This run uses the IHP SG13G2 PDK with a modified .lib file. The gates' delay, capacitance and power values were changed, so the results differ from those of the original IHP SG13G2. The other PDK files (.lef, .gds, wire RC) are unchanged.

$ cat config.mk
export PLATFORM = ihp-sg13g2
export DESIGN_NAME = hcsr04_ctrl
export DESIGN_NICKNAME = d
export VERILOG_FILES = /design/src/rtl/hcsr04_pkg.sv /design/src/rtl/hcsr04_prescaler.sv /design/src/rtl/hcsr04_ctrl.sv
export SDC_FILE = /design/constraint.sdc
export NUM_CORES = 1
export LEC_CHECK = 0
export ABC_AREA = 1
export BUFFER_PORTS_ARGS = -buffer_cell sg13g2_buf_1
export CAP_MARGIN = 5
export CELL_PAD_IN_SITES_DETAIL_PLACEMENT = 0
export CELL_PAD_IN_SITES_GLOBAL_PLACEMENT = 1
export CORE_UTILIZATION = 40
export DETAILED_ROUTE_END_ITERATION = 10
export LIB_FILES = /design/modified/sg13g2_stdcell_typ_1p20V_25C.lib
export PLACE_DENSITY = 0.69
export SETUP_SLACK_MARGIN = 0.3
export SLEW_MARGIN = 25
export SYNTH_ARGS = -nofsm -noshare
export SYNTH_HDL_FRONTEND = slang
export SYNTH_SLANG_ARGS = --single-unit
export TNS_END_PERCENT = 20
$ cat constraint.sdc
create_clock -name clk50M -period 8.1 [get_ports clk50M]
set_clock_uncertainty 0.2 [all_clocks]
set_input_delay 1.62 -clock clk50M [delete_from_list [all_inputs] [get_ports clk50M]]
set_output_delay 1.62 -clock clk50M [all_outputs]
set_load 0.01 [all_outputs]
$ cat src/rtl/hcsr04_pkg.sv
// Shared constants and FSM encoding for the HC-SR04 ranger driver.
package hcsr04_pkg;

  typedef enum logic [1:0] {
    ST_IDLE  = 2'd0,
    ST_ARMED = 2'd1,
    ST_MEAS  = 2'd2,
    ST_DONE  = 2'd3
  } state_t;

  localparam int CLK_HZ_DEF     = 50_000_000;
  localparam int TRIG_US_DEF    = 10;
  localparam int TIMEOUT_US_DEF = 38000;
  localparam int US_PER_CM_DEF  = 58;

  localparam int CYC_US_DEF      = CLK_HZ_DEF / 1_000_000;
  localparam int TRIG_CYC_DEF    = TRIG_US_DEF * CYC_US_DEF;
  localparam int TIMEOUT_CYC_DEF = TIMEOUT_US_DEF * CYC_US_DEF;

  localparam logic [15:0] LEN_MAX = 16'hFFFF;

endpackage

$ cat src/rtl/hcsr04_prescaler.sv
// Clear-able tick generator: o_tick fires on every N-th cycle after i_clr drops.
module hcsr04_prescaler #(
  parameter int N = 50
) (
  input  logic i_clk,
  input  logic i_rst,
  input  logic i_clr,
  output logic o_tick
);

  localparam int W = (N > 1) ? $clog2(N) : 1;

  logic [W-1:0] r_cnt;

  always_ff @(posedge i_clk or posedge i_rst) begin
    if (i_rst) begin
      r_cnt <= '0;
    end else if (i_clr || r_cnt == '0) begin
      r_cnt <= W'(N - 1);
    end else begin
      r_cnt <= r_cnt - 1'b1;
    end
  end

  assign o_tick = ~i_clr && (r_cnt == '0);

endmodule

$ cat src/rtl/hcsr04_ctrl.sv
// HC-SR04 driver: trigger pulse, echo width measurement, 16-bit result.
// Define HCSR04_CM_EN to report len in whole cm instead of whole us.
module hcsr04_ctrl
  import hcsr04_pkg::*;
#(
  parameter int CLK_HZ     = CLK_HZ_DEF,
  parameter int TRIG_US    = TRIG_US_DEF,
  parameter int TIMEOUT_US = TIMEOUT_US_DEF,
  parameter int US_PER_CM  = US_PER_CM_DEF
) (
  input  logic        clk50M,
  input  logic        rst,
  input  logic        en,
  input  logic        sig_len,
  output logic        sig_trig,
  output logic [15:0] len,
  output logic        done
);

`ifdef HCSR04_CM_EN
  localparam bit CM_EN = 1'b1;
`else
  localparam bit CM_EN = 1'b0;
`endif

  localparam int CYC_US      = CLK_HZ / 1_000_000;
  localparam int TRIG_CYC    = TRIG_US * CYC_US;
  localparam int TIMEOUT_CYC = TIMEOUT_US * CYC_US;
  localparam int UNIT        = CM_EN ? CYC_US * US_PER_CM : CYC_US;
  localparam int TW          = $clog2(TIMEOUT_CYC + 1);

  state_t        r_state;
  logic [1:0]    r_sync;
  logic          r_echo_d;
  logic [TW-1:0] r_tmr;
  logic [15:0]   r_cnt;
  logic          w_rise;
  logic          w_fall;
  logic          w_accept;
  logic          w_tick;
  logic [15:0]   w_cnt_nxt;

  always_ff @(posedge clk50M or posedge rst) begin
    if (rst) begin
      r_sync   <= 2'b00;
      r_echo_d <= 1'b0;
    end else begin
      r_sync   <= {r_sync[0], sig_len};
      r_echo_d <= r_sync[1];
    end
  end

  assign w_rise   = r_sync[1] & ~r_echo_d;
  assign w_fall   = ~r_sync[1] & r_echo_d;
  assign w_accept = (r_state == ST_IDLE) && en;

  // One down-counter serves both the trigger width and the echo timeout;
  // the trigger is high while the counter is within its first TRIG_CYC counts.
  always_ff @(posedge clk50M or posedge rst) begin
    if (rst) begin
      r_tmr    <= '0;
      sig_trig <= 1'b0;
    end else if (w_accept) begin
      r_tmr    <= TW'(TIMEOUT_CYC - 1);
      sig_trig <= 1'b1;
    end else begin
      if (r_tmr != '0) r_tmr <= r_tmr - 1'b1;
      sig_trig <= (r_tmr > TW'(TIMEOUT_CYC - TRIG_CYC));
    end
  end

  hcsr04_prescaler #(.N(UNIT)) u_presc (
    .i_clk  (clk50M),
    .i_rst  (rst),
    .i_clr  (r_state != ST_MEAS),
    .o_tick (w_tick)
  );

  // A tick landing on the fall cycle still counts, giving floor(width/unit).
  assign w_cnt_nxt = (w_tick && r_cnt != LEN_MAX) ? r_cnt + 16'd1 : r_cnt;

  always_ff @(posedge clk50M or posedge rst) begin
    if (rst) begin
      r_state <= ST_IDLE;
      r_cnt   <= '0;
      len     <= '0;
      done    <= 1'b0;
    end else begin
      done <= 1'b0;
      case (r_state)
        ST_IDLE: begin
          if (en) r_state <= ST_ARMED;
        end
        ST_ARMED: begin
          if (w_rise) begin
            r_cnt   <= '0;
            r_state <= ST_MEAS;
          end else if (r_tmr == '0) begin
            len     <= LEN_MAX;
            done    <= 1'b1;
            r_state <= ST_DONE;
          end
        end
        ST_MEAS: begin
          r_cnt <= w_cnt_nxt;
          if (w_fall || w_cnt_nxt == LEN_MAX) begin
            len     <= w_cnt_nxt;
            done    <= 1'b1;
            r_state <= ST_DONE;
          end
        end
        ST_DONE: begin
          r_state <= ST_IDLE;
        end
        default: r_state <= ST_IDLE;
      endcase
    end
  end

endmodule

$ cat ihp-sg13g2_excerpts/config.mk
# Some lines of ihp-sg13g2/config.mk
# The design's config.mk overrides what is set with ?=.
export DONT_USE_CELLS += \
sg13g2_lgcp_1 \
sg13g2_sighold \
sg13g2_slgcp_1 \
sg13g2_dfrbp_2
export IO_PLACER_V ?= Metal2
export IO_PLACER_H ?= Metal3
export CORE_MARGIN ?= 17.5
export PLACE_DENSITY ?= 0.65
export MIN_ROUTING_LAYER    ?= Metal2
export MAX_ROUTING_LAYER    ?= Metal5
$ cat ihp-sg13g2_excerpts/tech.lef
# Some lines of ihp-sg13g2/lef/sg13g2_tech.lef
LAYER Metal1
  TYPE ROUTING ;
  DIRECTION HORIZONTAL ;
  PITCH 0.42 ;
  WIDTH 0.16 ;
END Metal1
LAYER Metal2
  TYPE ROUTING ;
  DIRECTION VERTICAL ;
  PITCH 0.48 ;
  WIDTH 0.20 ;
END Metal2
LAYER Metal3
  TYPE ROUTING ;
  DIRECTION HORIZONTAL ;
  PITCH 0.42 ;
  WIDTH 0.20 ;
END Metal3
LAYER Metal4
  TYPE ROUTING ;
  DIRECTION VERTICAL ;
  PITCH 0.48 ;
  WIDTH 0.20 ;
END Metal4
LAYER Metal5
  TYPE ROUTING ;
  DIRECTION HORIZONTAL ;
  PITCH 0.42 ;
  WIDTH 0.20 ;
END Metal5
# Some lines of ihp-sg13g2/lef/sg13g2_stdcell.lef
SITE CoreSite
  CLASS CORE ;
  SIZE 0.48 BY 3.78 ;
END CoreSite
$ cat ihp-sg13g2_excerpts/setRC.tcl
# Some lines of ihp-sg13g2/setRC.tcl
# Resistance in kohm and capacitance in pF, per um of wire. Final timing uses extracted values instead.
set_layer_rc -layer Metal2 -resistance 2.53519E-03 -capacitance 1.69121E-04
set_layer_rc -layer Metal3 -resistance 1.54329E-03 -capacitance 1.82832E-04
set_layer_rc -layer Metal4 -resistance 6.31424E-04 -capacitance 1.66454E-04
set_layer_rc -layer Metal5 -resistance 6.84051E-04 -capacitance 8.57431E-05
set_wire_rc -signal -resistance 2.07259E-03 -capacitance 1.73072E-04
set_wire_rc -clock -resistance 2.48603E-03 -capacitance 1.44812E-04
$ cat ihp-sg13g2_excerpts/modified/cells.lib
/* modified .lib (not the original values) */
/* An excerpt, not the whole library; the values are the modified ones that the flow read. It holds,
   for a selection of cell families, the type with the most total area after synthesis of the first
   run. It also covers part of the worst setup path after layout of the first run. Some of that
   path's arcs have their delay table, with only the index points near the path's slews and loads.
   The other tables are samples, cut to their first index points. Other cells, attributes and tables
   are omitted. */
/* /design/modified/sg13g2_stdcell_typ_1p20V_25C.lib (modified) */
library (sg13g2_stdcell_typ_1p20V_25C) {
  delay_model : table_lookup;
  capacitive_load_unit (1,pf);
  leakage_power_unit : "1pW";
  time_unit : "1ns";
  voltage_unit : "1V";
  input_threshold_pct_fall : 50;
  input_threshold_pct_rise : 50;
  nom_voltage : 1.2;
  output_threshold_pct_fall : 50;
  output_threshold_pct_rise : 50;
  slew_lower_threshold_pct_fall : 20;
  slew_lower_threshold_pct_rise : 20;
  slew_upper_threshold_pct_fall : 80;
  slew_upper_threshold_pct_rise : 80;
  power_lut_template (POWER_7x7ds1) {
    variable_1 : input_transition_time;
    variable_2 : total_output_net_capacitance;
  }
  lu_table_template (TIMING_DELAY_7x7ds1) {
    variable_1 : input_net_transition;
    variable_2 : total_output_net_capacitance;
  }
  power_lut_template (passive_POWER_7x1ds1) {
    variable_1 : input_transition_time;
  }
  cell (sg13g2_a21oi_1) {
    area : 9.072;
    cell_leakage_power : 194.611;
    pin (Y) {
      direction : "output";
      function : "!((A1*A2)+B1)";
      max_capacitance : 0.3;
      timing () {
        related_pin : "A1";
        timing_sense : negative_unate;
        timing_type : combinational;
        cell_rise (TIMING_DELAY_7x7ds1) {
          index_1 ("0.0186, 0.0966, 0.174");
          index_2 ("0.001, 0.0234");
          values ( \
            "0.0516012, 0.196573", \
            "0.0799126, 0.232278", \
            "0.0954103, 0.262297" \
          );
        }
      }
    }
    pin (A1) {
      direction : "input";
      capacitance : 0.00247141;
      rise_capacitance : 0.00244845;
      fall_capacitance : 0.00249437;
    }
    pin (A2) {
      direction : "input";
      capacitance : 0.00250058;
      rise_capacitance : 0.00253857;
      fall_capacitance : 0.00246259;
    }
    pin (B1) {
      direction : "input";
      capacitance : 0.0023602;
      rise_capacitance : 0.00241802;
      fall_capacitance : 0.00230239;
    }
  }
  cell (sg13g2_and2_2) {
    area : 10.8864;
    cell_leakage_power : 182.978;
    pin (X) {
      direction : "output";
      function : "(A*B)";
      max_capacitance : 0.6;
      timing () {
        related_pin : "A";
        timing_sense : positive_unate;
        timing_type : combinational;
        cell_rise (TIMING_DELAY_7x7ds1) {
          index_1 ("0.0186, 0.0966, 0.174");
          index_2 ("0.001, 0.0468");
          values ( \
            "0.0829015, 0.161506", \
            "0.119626, 0.199081", \
            "0.145912, 0.227289" \
          );
        }
      }
    }
    pin (A) {
      direction : "input";
      capacitance : 0.00253864;
      rise_capacitance : 0.00254264;
      fall_capacitance : 0.00253463;
    }
    pin (B) {
      direction : "input";
      capacitance : 0.00255322;
      rise_capacitance : 0.00261141;
      fall_capacitance : 0.00249503;
    }
  }
  cell (sg13g2_buf_1) {
    area : 7.2576;
    pin (X) {
      direction : "output";
      function : "A";
      max_capacitance : 0.3;
      timing () {
        related_pin : "A";
        timing_sense : positive_unate;
        timing_type : combinational;
        cell_rise (TIMING_DELAY_7x7ds1) {
          index_1 ("0.3294, 0.6408");
          index_2 ("0.001, 0.0234, 0.039, 0.0648");
          values ( \
            "0.134237, 0.204731, 0.248648, 0.320975", \
            "0.173777, 0.251498, 0.295038, 0.367273" \
          );
        }
      }
    }
    pin (A) {
      direction : "input";
      capacitance : 0.00262553;
      rise_capacitance : 0.00265957;
      fall_capacitance : 0.0025915;
    }
  }
  cell (sg13g2_buf_8) {
    area : 23.5872;
    cell_leakage_power : 1115.23;
    pin (X) {
      direction : "output";
      function : "A";
      max_capacitance : 2.4;
    }
    pin (A) {
      direction : "input";
      capacitance : 0.0099363;
      rise_capacitance : 0.0101023;
      fall_capacitance : 0.00977036;
    }
  }
  cell (sg13g2_dfrbpq_1) {
    area : 48.9888;
    cell_leakage_power : 607.514;
    pin (Q) {
      direction : "output";
      function : "IQ";
      max_capacitance : 0.3;
      timing () {
        related_pin : "CLK";
        timing_sense : non_unate;
        timing_type : rising_edge;
        cell_fall (TIMING_DELAY_7x7ds1) {
          index_1 ("0.0186, 0.0966");
          index_2 ("0.001, 0.0234");
          values ( \
            "0.219085, 0.296948", \
            "0.272489, 0.350531" \
          );
        }
      }
    }
    pin (CLK) {
      direction : "input";
      capacitance : 0.00252041;
      rise_capacitance : 0.00270211;
      fall_capacitance : 0.00230842;
      internal_power () {
        rise_power (passive_POWER_7x1ds1) {
          index_1 ("0.0186, 0.0966");
          values ( \
            "0.0107154, 0.0103407" \
          );
        }
      }
    }
    pin (D) {
      direction : "input";
      capacitance : 0.00129185;
      rise_capacitance : 0.00128267;
      fall_capacitance : 0.00130105;
    }
    pin (RESET_B) {
      direction : "input";
      capacitance : 0.00462886;
      rise_capacitance : 0.0046379;
      fall_capacitance : 0.00462133;
    }
    ff (IQ,IQN) {
      clear : "RESET_B'";
      clocked_on : "CLK";
      next_state : "D";
    }
  }
  cell (sg13g2_inv_1) {
    area : 5.4432;
    cell_leakage_power : 91.3546;
    pin (Y) {
      direction : "output";
      function : "!(A)";
      max_capacitance : 0.3;
      timing () {
        related_pin : "A";
        timing_sense : negative_unate;
        timing_type : combinational;
        cell_rise (TIMING_DELAY_7x7ds1) {
          index_1 ("0.0186, 0.0966, 0.174");
          index_2 ("0.001, 0.0234, 0.039");
          values ( \
            "0.034343, 0.141778, 0.213989", \
            "0.0665218, 0.212723, 0.287811", \
            "0.082597, 0.26892, 0.352766" \
          );
        }
      }
    }
    pin (A) {
      direction : "input";
      capacitance : 0.00237998;
      rise_capacitance : 0.00242294;
      fall_capacitance : 0.00233704;
    }
  }
  cell (sg13g2_nand2_1) {
    area : 7.2576;
    cell_leakage_power : 101.557;
    pin (Y) {
      direction : "output";
      function : "!(A*B)";
      max_capacitance : 0.3;
      internal_power () {
        related_pin : "B";
        rise_power (POWER_7x7ds1) {
          index_1 ("0.0186, 0.0966");
          index_2 ("0.001, 0.0234, 0.039");
          values ( \
            "0.0030115, 0.00323927, 0.00320117", \
            "0.00277598, 0.00302911, 0.00303713" \
          );
        }
      }
    }
    pin (A) {
      direction : "input";
      capacitance : 0.00323224;
      rise_capacitance : 0.00327896;
      fall_capacitance : 0.00318553;
    }
    pin (B) {
      direction : "input";
      capacitance : 0.00333549;
      rise_capacitance : 0.00346755;
      fall_capacitance : 0.00320342;
    }
  }
  cell (sg13g2_nand2_2) {
    area : 10.8864;
    pin (Y) {
      direction : "output";
      function : "!(A*B)";
      max_capacitance : 0.6;
      timing () {
        related_pin : "A";
        timing_sense : negative_unate;
        timing_type : combinational;
        cell_fall (TIMING_DELAY_7x7ds1) {
          index_1 ("0.0966, 0.174, 0.3294");
          index_2 ("0.001, 0.0468, 0.078");
          values ( \
            "0.0579104, 0.202163, 0.282257", \
            "0.0719467, 0.244953, 0.329961", \
            "0.0908392, 0.312276, 0.411651" \
          );
        }
      }
    }
    pin (A) {
      direction : "input";
      capacitance : 0.00626261;
      rise_capacitance : 0.00636633;
      fall_capacitance : 0.00615891;
    }
    pin (B) {
      direction : "input";
      capacitance : 0.00639871;
      rise_capacitance : 0.00666659;
      fall_capacitance : 0.00613082;
    }
  }
  cell (sg13g2_nand3_1) {
    area : 9.072;
    pin (Y) {
      direction : "output";
      function : "!(A*B*C)";
      max_capacitance : 0.3;
      timing () {
        related_pin : "B";
        timing_sense : negative_unate;
        timing_type : combinational;
        cell_fall (TIMING_DELAY_7x7ds1) {
          index_1 ("0.0966, 0.174");
          index_2 ("0.001, 0.0234");
          values ( \
            "0.0943681, 0.265447", \
            "0.11476, 0.302987" \
          );
        }
      }
    }
    pin (A) {
      direction : "input";
      capacitance : 0.00322534;
      rise_capacitance : 0.00326563;
      fall_capacitance : 0.00318506;
    }
    pin (B) {
      direction : "input";
      capacitance : 0.00337063;
      rise_capacitance : 0.0034887;
      fall_capacitance : 0.00325256;
    }
    pin (C) {
      direction : "input";
      capacitance : 0.00333667;
      rise_capacitance : 0.00347228;
      fall_capacitance : 0.00320106;
    }
  }
  cell (sg13g2_nor2_1) {
    area : 7.2576;
    cell_leakage_power : 92.8743;
    pin (Y) {
      direction : "output";
      function : "!(A+B)";
      max_capacitance : 0.3;
    }
    pin (A) {
      direction : "input";
      capacitance : 0.00328393;
      rise_capacitance : 0.00325315;
      fall_capacitance : 0.00331471;
    }
    pin (B) {
      direction : "input";
      capacitance : 0.00315258;
      rise_capacitance : 0.00323219;
      fall_capacitance : 0.00307297;
    }
  }
  cell (sg13g2_nor3_2) {
    area : 16.3296;
    pin (Y) {
      direction : "output";
      function : "!(A+B+C)";
      max_capacitance : 0.6;
      timing () {
        related_pin : "B";
        timing_sense : negative_unate;
        timing_type : combinational;
        cell_rise (TIMING_DELAY_7x7ds1) {
          index_1 ("0.0186, 0.0966, 0.174");
          index_2 ("0.001, 0.0468");
          values ( \
            "0.0737552, 0.30711", \
            "0.101738, 0.340276", \
            "0.118338, 0.370129" \
          );
        }
      }
    }
    pin (A) {
      direction : "input";
      capacitance : 0.00622047;
      rise_capacitance : 0.00614942;
      fall_capacitance : 0.00629151;
    }
    pin (B) {
      direction : "input";
      capacitance : 0.00621194;
      rise_capacitance : 0.00621016;
      fall_capacitance : 0.00621372;
    }
    pin (C) {
      direction : "input";
      capacitance : 0.0060176;
      rise_capacitance : 0.0062026;
      fall_capacitance : 0.00583258;
    }
  }
  cell (sg13g2_o21ai_1) {
    area : 9.072;
    cell_leakage_power : 164.632;
    pin (Y) {
      direction : "output";
      function : "!((A1+A2)*B1)";
      max_capacitance : 0.3;
      timing () {
        related_pin : "A2";
        timing_sense : negative_unate;
        timing_type : combinational;
        cell_rise (TIMING_DELAY_7x7ds1) {
          index_1 ("0.0966, 0.174");
          index_2 ("0.039, 0.0648");
          values ( \
            "0.338133, 0.504974", \
            "0.37126, 0.538137" \
          );
        }
      }
      internal_power () {
        related_pin : "B1";
        rise_power (POWER_7x7ds1) {
          index_1 ("0.0186, 0.0966");
          index_2 ("0.001, 0.0234, 0.039");
          values ( \
            "0.00170888, 0.00222709, 0.0022194", \
            "0.00155412, 0.00198893, 0.00202825" \
          );
        }
      }
    }
    pin (A1) {
      direction : "input";
      capacitance : 0.00316926;
      rise_capacitance : 0.00325633;
      fall_capacitance : 0.00308218;
    }
    pin (A2) {
      direction : "input";
      capacitance : 0.00314016;
      rise_capacitance : 0.00331589;
      fall_capacitance : 0.00296444;
    }
    pin (B1) {
      direction : "input";
      capacitance : 0.00301705;
      rise_capacitance : 0.00310164;
      fall_capacitance : 0.00293246;
    }
  }
  cell (sg13g2_xnor2_1) {
    area : 14.5152;
    cell_leakage_power : 327.209;
    pin (Y) {
      direction : "output";
      function : "!(A^B)";
      max_capacitance : 0.3;
      timing () {
        related_pin : "A";
        timing_sense : non_unate;
        timing_type : combinational;
        cell_rise (TIMING_DELAY_7x7ds1) {
          index_1 ("0.0186, 0.0966, 0.174");
          index_2 ("0.001, 0.0234");
          values ( \
            "0.0489565, 0.167773", \
            "0.073744, 0.196725", \
            "0.0891425, 0.22173" \
          );
        }
      }
    }
    pin (A) {
      direction : "input";
      capacitance : 0.0053407;
      rise_capacitance : 0.00537223;
      fall_capacitance : 0.00530917;
    }
    pin (B) {
      direction : "input";
      capacitance : 0.00483389;
      rise_capacitance : 0.00485413;
      fall_capacitance : 0.00481366;
    }
  }
}
Results with the modified .lib:
Word-level counts from Yosys, hierarchy flattened
Cells that the tools add are included.
- bits in read-only memories: 0
- latch bits: 0
- register bits: 66
- bits in writable memories: 0
- memories: 0
- magnitude comparators: 1
- $mul: 0
- shifts and indexed selects: 0
- multiplexer cells: 20
- add/subtract/negate cells: 3
- div/mod/pow operators: 0
- equality and inequality tests: 12
- bitwise operators: 5
- reductions and logical operators: 14
- operator list (cell ; count):
    2-to-1 mux 16 bit ; 5
    one-hot mux 16 bit (2 select lines) ; 2
    2-to-1 mux 21 bit ; 2
    greater-than comparator 21 bit (second input constant) ; 1
    logical NOT 21 bit ; 1
    nonzero test 21 bit ; 1
    subtractor 21 x 1 -> 21 bit (second input constant) ; 1
    adder 16 x 1 -> 16 bit (second input constant) ; 1
    == test 16 bit (second input constant) ; 1
    != test 16 bit (second input constant) ; 1
    != test 2 bit (second input constant) ; 6
    2-to-1 mux 2 bit ; 4
    one-hot mux 2 bit (4 select lines) ; 1
    logical NOT 6 bit ; 1
    2-to-1 mux 6 bit ; 1
    subtractor 6 x 1 -> 6 bit (second input constant) ; 1
    == test 2 bit (second input constant) ; 2
    2-to-1 mux 1 bit ; 4
    AND reduction 4 bit ; 1
    nonzero test 2 bit ; 2
    logical AND 1 bit ; 3
    != test 3 bit (second input constant) ; 1
    inverter 1 bit ; 3
    AND reduction 3 bit ; 1
    other kinds (6) ; 8

Longest topological paths before layout
Gate-level depths: netlist of the first run.
- word-level depth: 9
- mapped depth: 16
- gate-level depth less buffers: 14

Modules after synthesis
Synthesis of the first run repeated with hierarchy kept, for this count alone.
- cells, all modules: 397
- area, all modules: 6125.4 µm²
- by module, submodules not included (module ; instances ; area an instance (µm²) ; cells each ; seq. area each (µm²)):
    hcsr04_ctrl ; 1 ; 5622.8 ; 366 ; 2939.3
    hcsr04_prescaler ; 1 ; 502.6 ; 31 ; 293.9

Worst setup path after synthesis of the first run
Ideal clock, no wire load.
- path type: input port to flip-flop
- start point: input en
- end point: register r_tmr[11]
- required time: 7.718 ns
- stages: 5
- library setup time: 0.182 ns
- slack: 5.382 ns
- data arrival time: 2.335 ns
- path through: nor2b_1 nand2_1 inv_1 nor2_1 a21oi_1
- longest elaborated chain between the ends: 2
- elaborated cells between the ends (all ways): 3
- classes of those cells: mux: 1; reduce/logical: 2
- RTL lines (what ; RTL line ; text):
    start: declaration ; hcsr04_ctrl.sv:13 ; input logic en,
    logical AND 1 bit * ; hcsr04_ctrl.sv:55 ; assign w_accept = (r_state == ST_IDLE) && en;
    2-to-1 mux 21 bit / nonzero test 2 bit (equally long branches) ; n/a ;
    end signal: assignment ; hcsr04_ctrl.sv:64 ; r_tmr <= TW'(TIMEOUT_CYC - 1);
    end signal: assignment ; hcsr04_ctrl.sv:67 ; if (r_tmr != '0) r_tmr <= r_tmr - 1'b1;
    end: declaration ; hcsr04_ctrl.sv:35 ; logic [TW-1:0] r_tmr;
Every way passes the cells marked *; elsewhere a longest branch is shown, timed or not.
A chain may end at the register's enable or synchronous reset.

Worst setup path after layout of the first run
- start point: register r_tmr[0]
- end point: register len[1]
- longest elaborated chain between the ends: 3
- RTL lines (what ; RTL line ; text):
    logical NOT 21 bit ; hcsr04_ctrl.sv:98 ; end else if (r_tmr == '0) begin
    != test 2 bit (no line) ; n/a ;
    AND reduction 4 bit (no line) ; n/a ;
    end signal: assignment ; hcsr04_ctrl.sv:107 ; len <= w_cnt_nxt;
    end: declaration ; hcsr04_ctrl.sv:16 ; output logic [15:0] len,
Every way passes these cells.

Use of the excerpt's cells after synthesis of the first run
- cells by type (library cell ; count ; total area (µm²)):
    dfrbpq_1 ; 66 ; 3233.3
    nand2_1 ; 72 ; 522.5
    o21ai_1 ; 45 ; 408.2
    inv_1 ; 50 ; 272.2
    a21oi_1 ; 28 ; 254.0
    nand3_1 ; 26 ; 235.9
    nor2_1 ; 27 ; 196.0
    xnor2_1 ; 13 ; 188.7
    nor3_2 ; 4 ; 65.3
    buf_8 ; 2 ; 47.2
    buf_1 ; 6 ; 43.5
    nand2_2 ; 3 ; 32.7
    and2_2 ; 1 ; 10.9
    other types (16) ; 52 ; 546.1
    total ; 395 ; 6056.4

Worst setup path after layout of the first run, arc by arc
With extracted wires. A load is pins plus wire; the timer also models wire resistance, so a delay can differ from the table's value at that load.
- path type: flip-flop to flip-flop
- clock arrival at the launching flip-flop: 0.3541 ns
- arcs (library cell ; pins ; transitions ; input wire delay (ns) ; slew at the input (ns) ; fanout ; load (pF) ; cell delay (ns)):
    dfrbpq_1 ; CLK->Q ; rise->fall ; 0.0000 ; 0.0330 ; 4 ; 0.0219 ; 0.3015
    nor3_2 ; B->Y ; fall->rise ; 0.0001 ; 0.1060 ; 3 ; 0.0166 ; 0.1852
    nand2_2 ; A->Y ; rise->fall ; 0.0001 ; 0.1590 ; 3 ; 0.0152 ; 0.1210
    nor3_2 ; C->Y ; fall->rise ; 0.0002 ; 0.0913 ; 2 ; 0.0132 ; 0.1423
    nand2b_2 ; B->Y ; rise->fall ; 0.0001 ; 0.1395 ; 3 ; 0.0140 ; 0.1111
    nor2b_2 ; A->Y ; fall->rise ; 0.0001 ; 0.0840 ; 3 ; 0.0159 ; 0.1099
    nand2_2 ; A->Y ; rise->fall ; 0.0002 ; 0.1018 ; 5 ; 0.0258 ; 0.1376
    nor2_2 ; B->Y ; fall->rise ; 0.0006 ; 0.1162 ; 4 ; 0.0222 ; 0.1546
    nand2_2 ; A->Y ; rise->fall ; 0.0003 ; 0.1368 ; 4 ; 0.0194 ; 0.1288
    nor2_2 ; B->Y ; fall->rise ; 0.0003 ; 0.1014 ; 5 ; 0.0194 ; 0.1369
    nand2_1 ; A->Y ; rise->fall ; 0.0003 ; 0.1203 ; 4 ; 0.0201 ; 0.1889
    o21ai_1 ; A2->Y ; fall->rise ; 0.0004 ; 0.1681 ; 8 ; 0.0422 ; 0.3890
    buf_1 ; A->X ; rise->rise ; 0.0006 ; 0.4100 ; 8 ; 0.0366 ; 0.2538
    nand3_1 ; B->Y ; rise->fall ; 0.0004 ; 0.1578 ; 1 ; 0.0052 ; 0.1450
    nand2_1 ; A->Y ; fall->rise ; 0.0000 ; 0.1024 ; 1 ; 0.0025 ; 0.0599
- data arrival time: 2.9234 ns
- required time: 8.0822 ns
- slack: 5.1588 ns

Results with the modified .lib:
==> results of run 1 <==
==> metal layers <==
metal | part of all wire, % | global-route usage, % | vias up
Metal3 | 46 | 9.66 | 19
Metal1 | - | - | 1444
Metal5 | 0 | 0 | -
Metal2 | 53 | 14.7 | 1209
Metal4 | 1.0 | 0 | 0
==> path summary, 6_finish.rpt <==
check                      slack (ps)  cells after the start                  from                    to
hold / removal                     80                      0   r_sync[0]$_DFF_PP0_   r_sync[1]$_DFF_PP0_
setup reg to reg                 5160                     14  r_tmr[0]$_DFFE_PP0P_    len[1]$_DFFE_PP0P_
hold reg to reg                    80                      0   r_sync[0]$_DFF_PP0_   r_sync[1]$_DFF_PP0_
max in group asynchronous        5220                      7                   rst    len[0]$_DFFE_PP0P_
min in group asynchronous        1450                      2                   rst  r_tmr[3]$_DFFE_PP0P_
setup / recovery                 5160                     14  r_tmr[0]$_DFFE_PP0P_    len[1]$_DFFE_PP0P_
==> cells by family after synthesis <==
kind of cell | after synthesis
AOI/OAI and AO/OA | 80
xor gates and xnor gates | 16
buffers and inverters | 66
DFF | 66
and+or+nand+nor | 167
==> cells in the final DEF, fill, tap and decap left out, drive strengths merged <==
cell and n:
a21o 3, nand3b 2, buf 76, a22oi 2, xor2 3, nand3 26
inv 53, xnor2 13, nor3 15, nand2b 8, nor2 31, nand4 4
and2 1, nor4 1, dfrbpq 66, nor2b 4, a21oi 30, nand2 75
o21ai 45
==> synth_stat cells (all sizes together) <==
| library cell | instances |
|---|---|
| dfrbpq | 66 |
| xnor2 | 13 |
| nand4 | 4 |
| and2 | 1 |
| a21o | 3 |
| nand3 | 26 |
| a22oi | 2 |
| nor2 | 31 |
| xor2 | 3 |
| nand2 | 75 |
| nand2b | 8 |
| inv | 53 |
| nor4 | 1 |
| o21ai | 45 |
| a21oi | 30 |
| nand3b | 2 |
| nor2b | 4 |
| nor3 | 15 |
| buf | 13 |
==> metrics by stage <==
| stage | util (%) | instances | hold slack (ps) | total power (µW) |
|---|---|---|---|---|
| 6_report | 45.5 | 458 | 77.0 | 997 |
| 5_1_grt | 45.5 | 458 | 84.5 | 1050 |
| 4_1_cts | 45.5 | 458 | 78.3 | 1010 |
| 3_5_place_dp | 42.2 | 427 | 65.3 | 738 |
| 3_3_place_gp | 42.2 | 427 | 66.2 | 740 |
| 2_1_floorplan | - | 395 | 63.0 | 679 |
==> power by group <==
group	total, µW	internal, µW	switching (µW)
combinational	201	74.4	127
sequential	530	504	26.4
clock	266	170	95.2
total	997	748	248
==> sequential cells by signal, summed over array words and instances (netlist names) <==
| signal | count |
|---|---|
| r_tmr | 21 |
| r_sync | 2 |
| r_state | 2 |
| sig_trig | 1 |
| r_echo_d | 1 |
| len | 16 |
| r_cnt | 16 |
| done | 1 |
| u_presc.r_cnt | 6 |
==> area by class of cell <==
cell class	instances	area (µm²)	area share [%]
Timing Repair Buffer	45	327	4.85
Sequential cell	66	3230	48.0
Clock buffer	31	494	7.33
Multi-Input combinational cell	263	2390	35.5
Inverter	53	294	4.36
==> worst max-delay path: cells and delay by family (launching register included) <==
| kind | cells | cell delay [ps] |
|---|---|---|
| flip-flops | 1 | 300 |
| AO/OA/AOI/OAI | 1 | 390 |
| buffers and inverters | 1 | 250 |
| AND/OR/NAND/NOR | 12 | 1630 |
==> results.sh, run 1 <==
export IMPL_hold_class="flip-flop to flip-flop"
export IMPL_clkSlewWorstSetupHoldPaths_ps=30
export IMPL_track_usage_pct=5.95
export IMPL_start_kind="flip-flop"
export IMPL_cts_resized=0
export IMPL_yosysTopAreaCellShare_pct=53.4
export IMPL_wl_per_cell_um=22.3
export IMPL_setup_viol=0
export IMPL_fin_crit_sh_pct=36.3
export IMPL_clock_latency_ps=360
export IMPL_fmax_mhz=340
export IMPL_synth_xor_area_share_pct=3.83
export IMPL_ioPinCount=22
export IMPL_finalHoldViolations=0
export IMPL_grt_max_degree=17
export IMPL_drv_fanout=1
export IMPL_n_antenna_cell=0
export IMPL_cts_buffers=17
export IMPL_slowest_delay_ps=390
export IMPL_area_growth_syn_to_layout_pct=11.2
export IMPL_syn_num_nets=399
export IMPL_wl_metal2_mm=5.44
export IMPL_cp_common_cell="nand2_2"
export IMPL_route_metal3_wl_mm=4.65
export IMPL_htreeDepth=4
export IMPL_period_minus_slack_ps=2940
export IMPL_dieWidth_um=158
export IMPL_wl_metal4_um=103
export IMPL_cts_hold_buf=0
export IMPL_routed_via_density=5.83
export IMPL_status="finished, violations left"
export IMPL_drt_total_wl_mm=10.2
export IMPL_placed_area_mm2=0.00624
export IMPL_netlist_instances=395
export IMPL_cts_tree="done"
export IMPL_timing_slew_headroom_pct=83.6
export IMPL_die_h_um=158
export IMPL_end_kind="flip-flop"
export IMPL_antenna_found_initial=0
export IMPL_clkSinkCount=66
export IMPL_overflow=0
export IMPL_cp_arrival_ps=2920
export IMPL_synth_area_mm2=0.00606
export IMPL_grt_pass1_wl_mm=16.8
export IMPL_vias=2672
export IMPL_grt_pass1_vias=2773
export IMPL_synth_comb_area_leader="simple AND/OR/NAND/NOR gates"
export IMPL_design_die_area_mm2=0.0250
export IMPL_tns_ps=0
export IMPL_synth_distinct_cells=29
export IMPL_coreArea_mm2=0.0148
export IMPL_fillCellCount=931
export IMPL_leakagePower_uw=0.488
export IMPL_post_cts_setup_buffers=0
export IMPL_yosysWarnings=1
export IMPL_seq_area_frac_synth_pct=53.4
export IMPL_drv_slew=0
export IMPL_row_count=32
export IMPL_worst_pin_slew_ps=410
export IMPL_synth_top_cell_by_area="dfrbpq_1"
export IMPL_critPathSlowestCell="o21ai_1"
export IMPL_gp_congestion=0.470
export IMPL_final_layout_size_suffix_gt1_share_pct=7.86
export IMPL_cp_max_fo=8
export IMPL_ant_nets=0
export IMPL_tapCellCount=0
export IMPL_p_per_area_mw_per_mm2=148
export IMPL_synth_simple_area_share_pct=23.2
export IMPL_synth_compound_area_share_pct=12.4
export IMPL_rsz0062_at_grt="false"
export IMPL_synth_seq_cells=66
export IMPL_violations="max-fanout violations"
export IMPL_fin_area_mm2=0.00674
export IMPL_nets=450
export IMPL_avgSynthCellArea_um2=15.3
export IMPL_cap_violations=0
export IMPL_initialDrtViolationCount=131
export IMPL_first_pass_iters=4
export IMPL_io_buffers=21
export IMPL_place_ws_ps=4840
export IMPL_setup_ws_ps=5160
export IMPL_drc=0
export IMPL_crit_required_ps=8080
export IMPL_synth_area_top_cells="dfrbpq_1 (53%), nand2_1 (8.6%), o21ai_1 (6.7%), inv_1 (4.5%), a21oi_1 (4.2%)"
export IMPL_ir_drop_mv=2.00
export IMPL_synthMuxAreaShare_pct=0
export IMPL_critPathKind="flip-flop to flip-flop"
export IMPL_clockBufferDepth=2
export IMPL_start_util_pct=40.9
export IMPL_dpl_hpwl_mm=7.73
export IMPL_crit_chain="nor3_2 -> nand2_2 -> nor3_2 -> nand2b_2 -> nor2b_2 -> nand2_2 -> nor2_2 -> nand2_2 -> nor2_2 -> nand2_1 -> o21ai_1 -> buf_1 -> nand3_1 -> nand2_1"
export IMPL_cts_root_buffer="buf_4"
Power figures use the tool's default switching activity.
==> run 2: changes to the inputs <==
Clock period 8.1 ns to 3.1 ns, I/O delays scaled along.
Results with the modified .lib:
==> run 2 against run 1 <==
  * The run still ends with max-fanout violations unresolved
  * Critical endpoint is now len[14]$_DFFE_PP0P_
  * Global-route usage rose by 0.43 points
  * Cell count rose by 4.4%
  * Maximum frequency is 13% higher
  * First-iteration DRC count shrank 6.9%
  * Sequential share of layout area down 1.2 points
==> results.sh, run 2 (synthesis gave the netlist of run 1 again) <==
export IMPL_first_pass_iters=4
export IMPL_leakagePower_uw=0.484
export IMPL_cp_max_fo=6
export IMPL_io_buffers=21
export IMPL_cap_violations=0
export IMPL_drc=0
export IMPL_grt_max_degree=17
export IMPL_ff_latch_area_mm2=0.00323
export IMPL_coreArea_mm2=0.0148
export IMPL_vias=2748
export IMPL_tns_ps=0
export IMPL_cts_root_buffer="buf_4"
export IMPL_hold_class="flip-flop to flip-flop"
export IMPL_ant_nets=0
export IMPL_cts_buffers=17
export IMPL_timing_slew_headroom_pct=87.3
export IMPL_antenna_found_initial=0
export IMPL_fin_area_mm2=0.00691
export IMPL_final_layout_size_suffix_gt1_share_pct=9.21
export IMPL_hold_depth=0
export IMPL_critPathKind="flip-flop to flip-flop"
export IMPL_gp_congestion=0.469
export IMPL_clkSlewWorstSetupHoldPaths_ps=30
export IMPL_start_kind="flip-flop"
export IMPL_end_kind="flip-flop"
export IMPL_drv_fanout=1
export IMPL_wl_metal2_mm=5.52
export IMPL_drt_total_wl_mm=10.7
export IMPL_grt_pass1_vias=2918
export IMPL_fmax_mhz=383
export IMPL_track_usage_pct=6.38
export IMPL_cp_arrival_ps=2590
export IMPL_fillCellCount=917
export IMPL_wl_per_cell_um=22.3
export IMPL_cts_hold_buf=0
export IMPL_mostFrequentLayoutCells="buf_1 (74), nand2_1 (71), dfrbpq_1 (66)"
export IMPL_overflow=0
export IMPL_ir_drop_mv=8.30
export IMPL_finalHoldViolations=0
export IMPL_dpl_hpwl_mm=7.88
export IMPL_tapCellCount=0
export IMPL_nets=470
export IMPL_route_metal3_wl_mm=5.01
export IMPL_p_per_area_mw_per_mm2=383
export IMPL_routed_via_density=5.75
export IMPL_dieWidth_um=158
export IMPL_hold_slack_ps=79.0
export IMPL_final_common_cell="buf_1"
export IMPL_row_count=32
export IMPL_n_antenna_cell=0
export IMPL_design_die_area_mm2=0.0250
export IMPL_placed_area_mm2=0.00630
export IMPL_fin_crit_sh_pct=84.1
export IMPL_violations="max-fanout violations"
export IMPL_place_ws_ps=411
export IMPL_reg_top3="r_tmr: 21 flops, len: 16 flops, r_cnt: 16 flops"
export IMPL_setup_viol=0
export IMPL_period_minus_slack_ps=2610
export IMPL_drv_slew=0
export IMPL_clockBufferDepth=2
export IMPL_area_growth_syn_to_layout_pct=14.1
export IMPL_setup_ws_ps=492
export IMPL_cts_tree="done"
export IMPL_grt_pass1_wl_mm=17.8
export IMPL_rsz0062_at_grt="true"
export IMPL_multi_input_area_mm2=0.00240
export IMPL_crit_required_ps=3080
export IMPL_clkSinkCount=66
export IMPL_initialDrtViolationCount=122
export IMPL_r2r_cells=14
export IMPL_largest_register_ffs=21
export IMPL_regMostFlops="r_tmr"
export IMPL_die_h_um=158
export IMPL_status="finished, violations left"
export IMPL_ioPinCount=22
export IMPL_worst_pin_slew_ps=318
export IMPL_clock_latency_ps=360
export IMPL_htreeDepth=4
export IMPL_wl_metal4_um=126
export IMPL_start_util_pct=40.9
-- run 2: changes by cell type in the layout (fill, tap and decap cells not counted) --
cell	delta
buf_2	+4
nor2_2	+1
buf_8	+1
nand2_2	+1
buf_1	+15
nand2_1	-1
nor2_1	-1
inv_2	+1
inv_1	-1
-- run 2: timing repair --
item	4_1_cts	5_1_grt
setup buffers	0	15
hold endpoints to repair	0	0
resized for setup	0	5
endpoints found under the setup margin	0	28
-- run 2: per-stage QoR --
step | power (µW) | instances | util [%]
2_1_floorplan | 1770 | 395 | -
3_3_place_gp | 1940 | 432 | 42.5
3_5_place_dp | 1950 | 432 | 42.5
4_1_cts | 2660 | 463 | 45.9
5_1_grt | 2790 | 478 | 46.7
6_report | 2640 | 478 | 46.7
-- run 2: critical path, stage by stage (launching register included) --
cell and delay, ps:
dfrbpq_1 290, nor3_2 180, nand2_2 120, nor3_2 140, nand2b_2 110, nor2b_2 110, nand2_2 150, nor2_2 140
nand2_2 130, nor2_2 150, nand2_2 110, o21ai_1 190, buf_2 170, nand2_1 140, a21oi_1 100
-- run 2: worst paths after layout --
check | from | to | slack, ps
setup / recovery | r_tmr[1]$_DFFE_PP0P_ | len[14]$_DFFE_PP0P_ | 490
hold / removal | r_sync[0]$_DFF_PP0_ | r_sync[1]$_DFF_PP0_ | 80
setup reg to reg | r_tmr[1]$_DFFE_PP0P_ | len[14]$_DFFE_PP0P_ | 490
hold reg to reg | r_sync[0]$_DFF_PP0_ | r_sync[1]$_DFF_PP0_ | 80
max in group asynchronous | rst | sig_trig$_DFF_PP0_ | 1600
min in group asynchronous | rst | r_echo_d$_DFF_PP0_ | 410
-- run 2: area by class of cell --
class | count | share of cell area [%]
Inverter | 53 | 4.28
Timing Repair Buffer | 65 | 7.17
Sequential cell | 66 | 46.8
Multi-Input combinational cell | 263 | 34.6
Clock buffer | 31 | 7.14
-- run 2: per-layer routing --
layer	up-vias	GRT usage, %	share of wire (%)
Metal1	1487	-	-
Metal2	1241	15.5	52
Metal3	20	10.5	47
Metal4	0	0	1.2
Metal5	-	0	0
-- run 2: where the power goes --
part	switching (µW)	internal, µW	total, µW
Combinational	342	218	560
Clock	253	445	699
Sequential	69.0	1320	1390
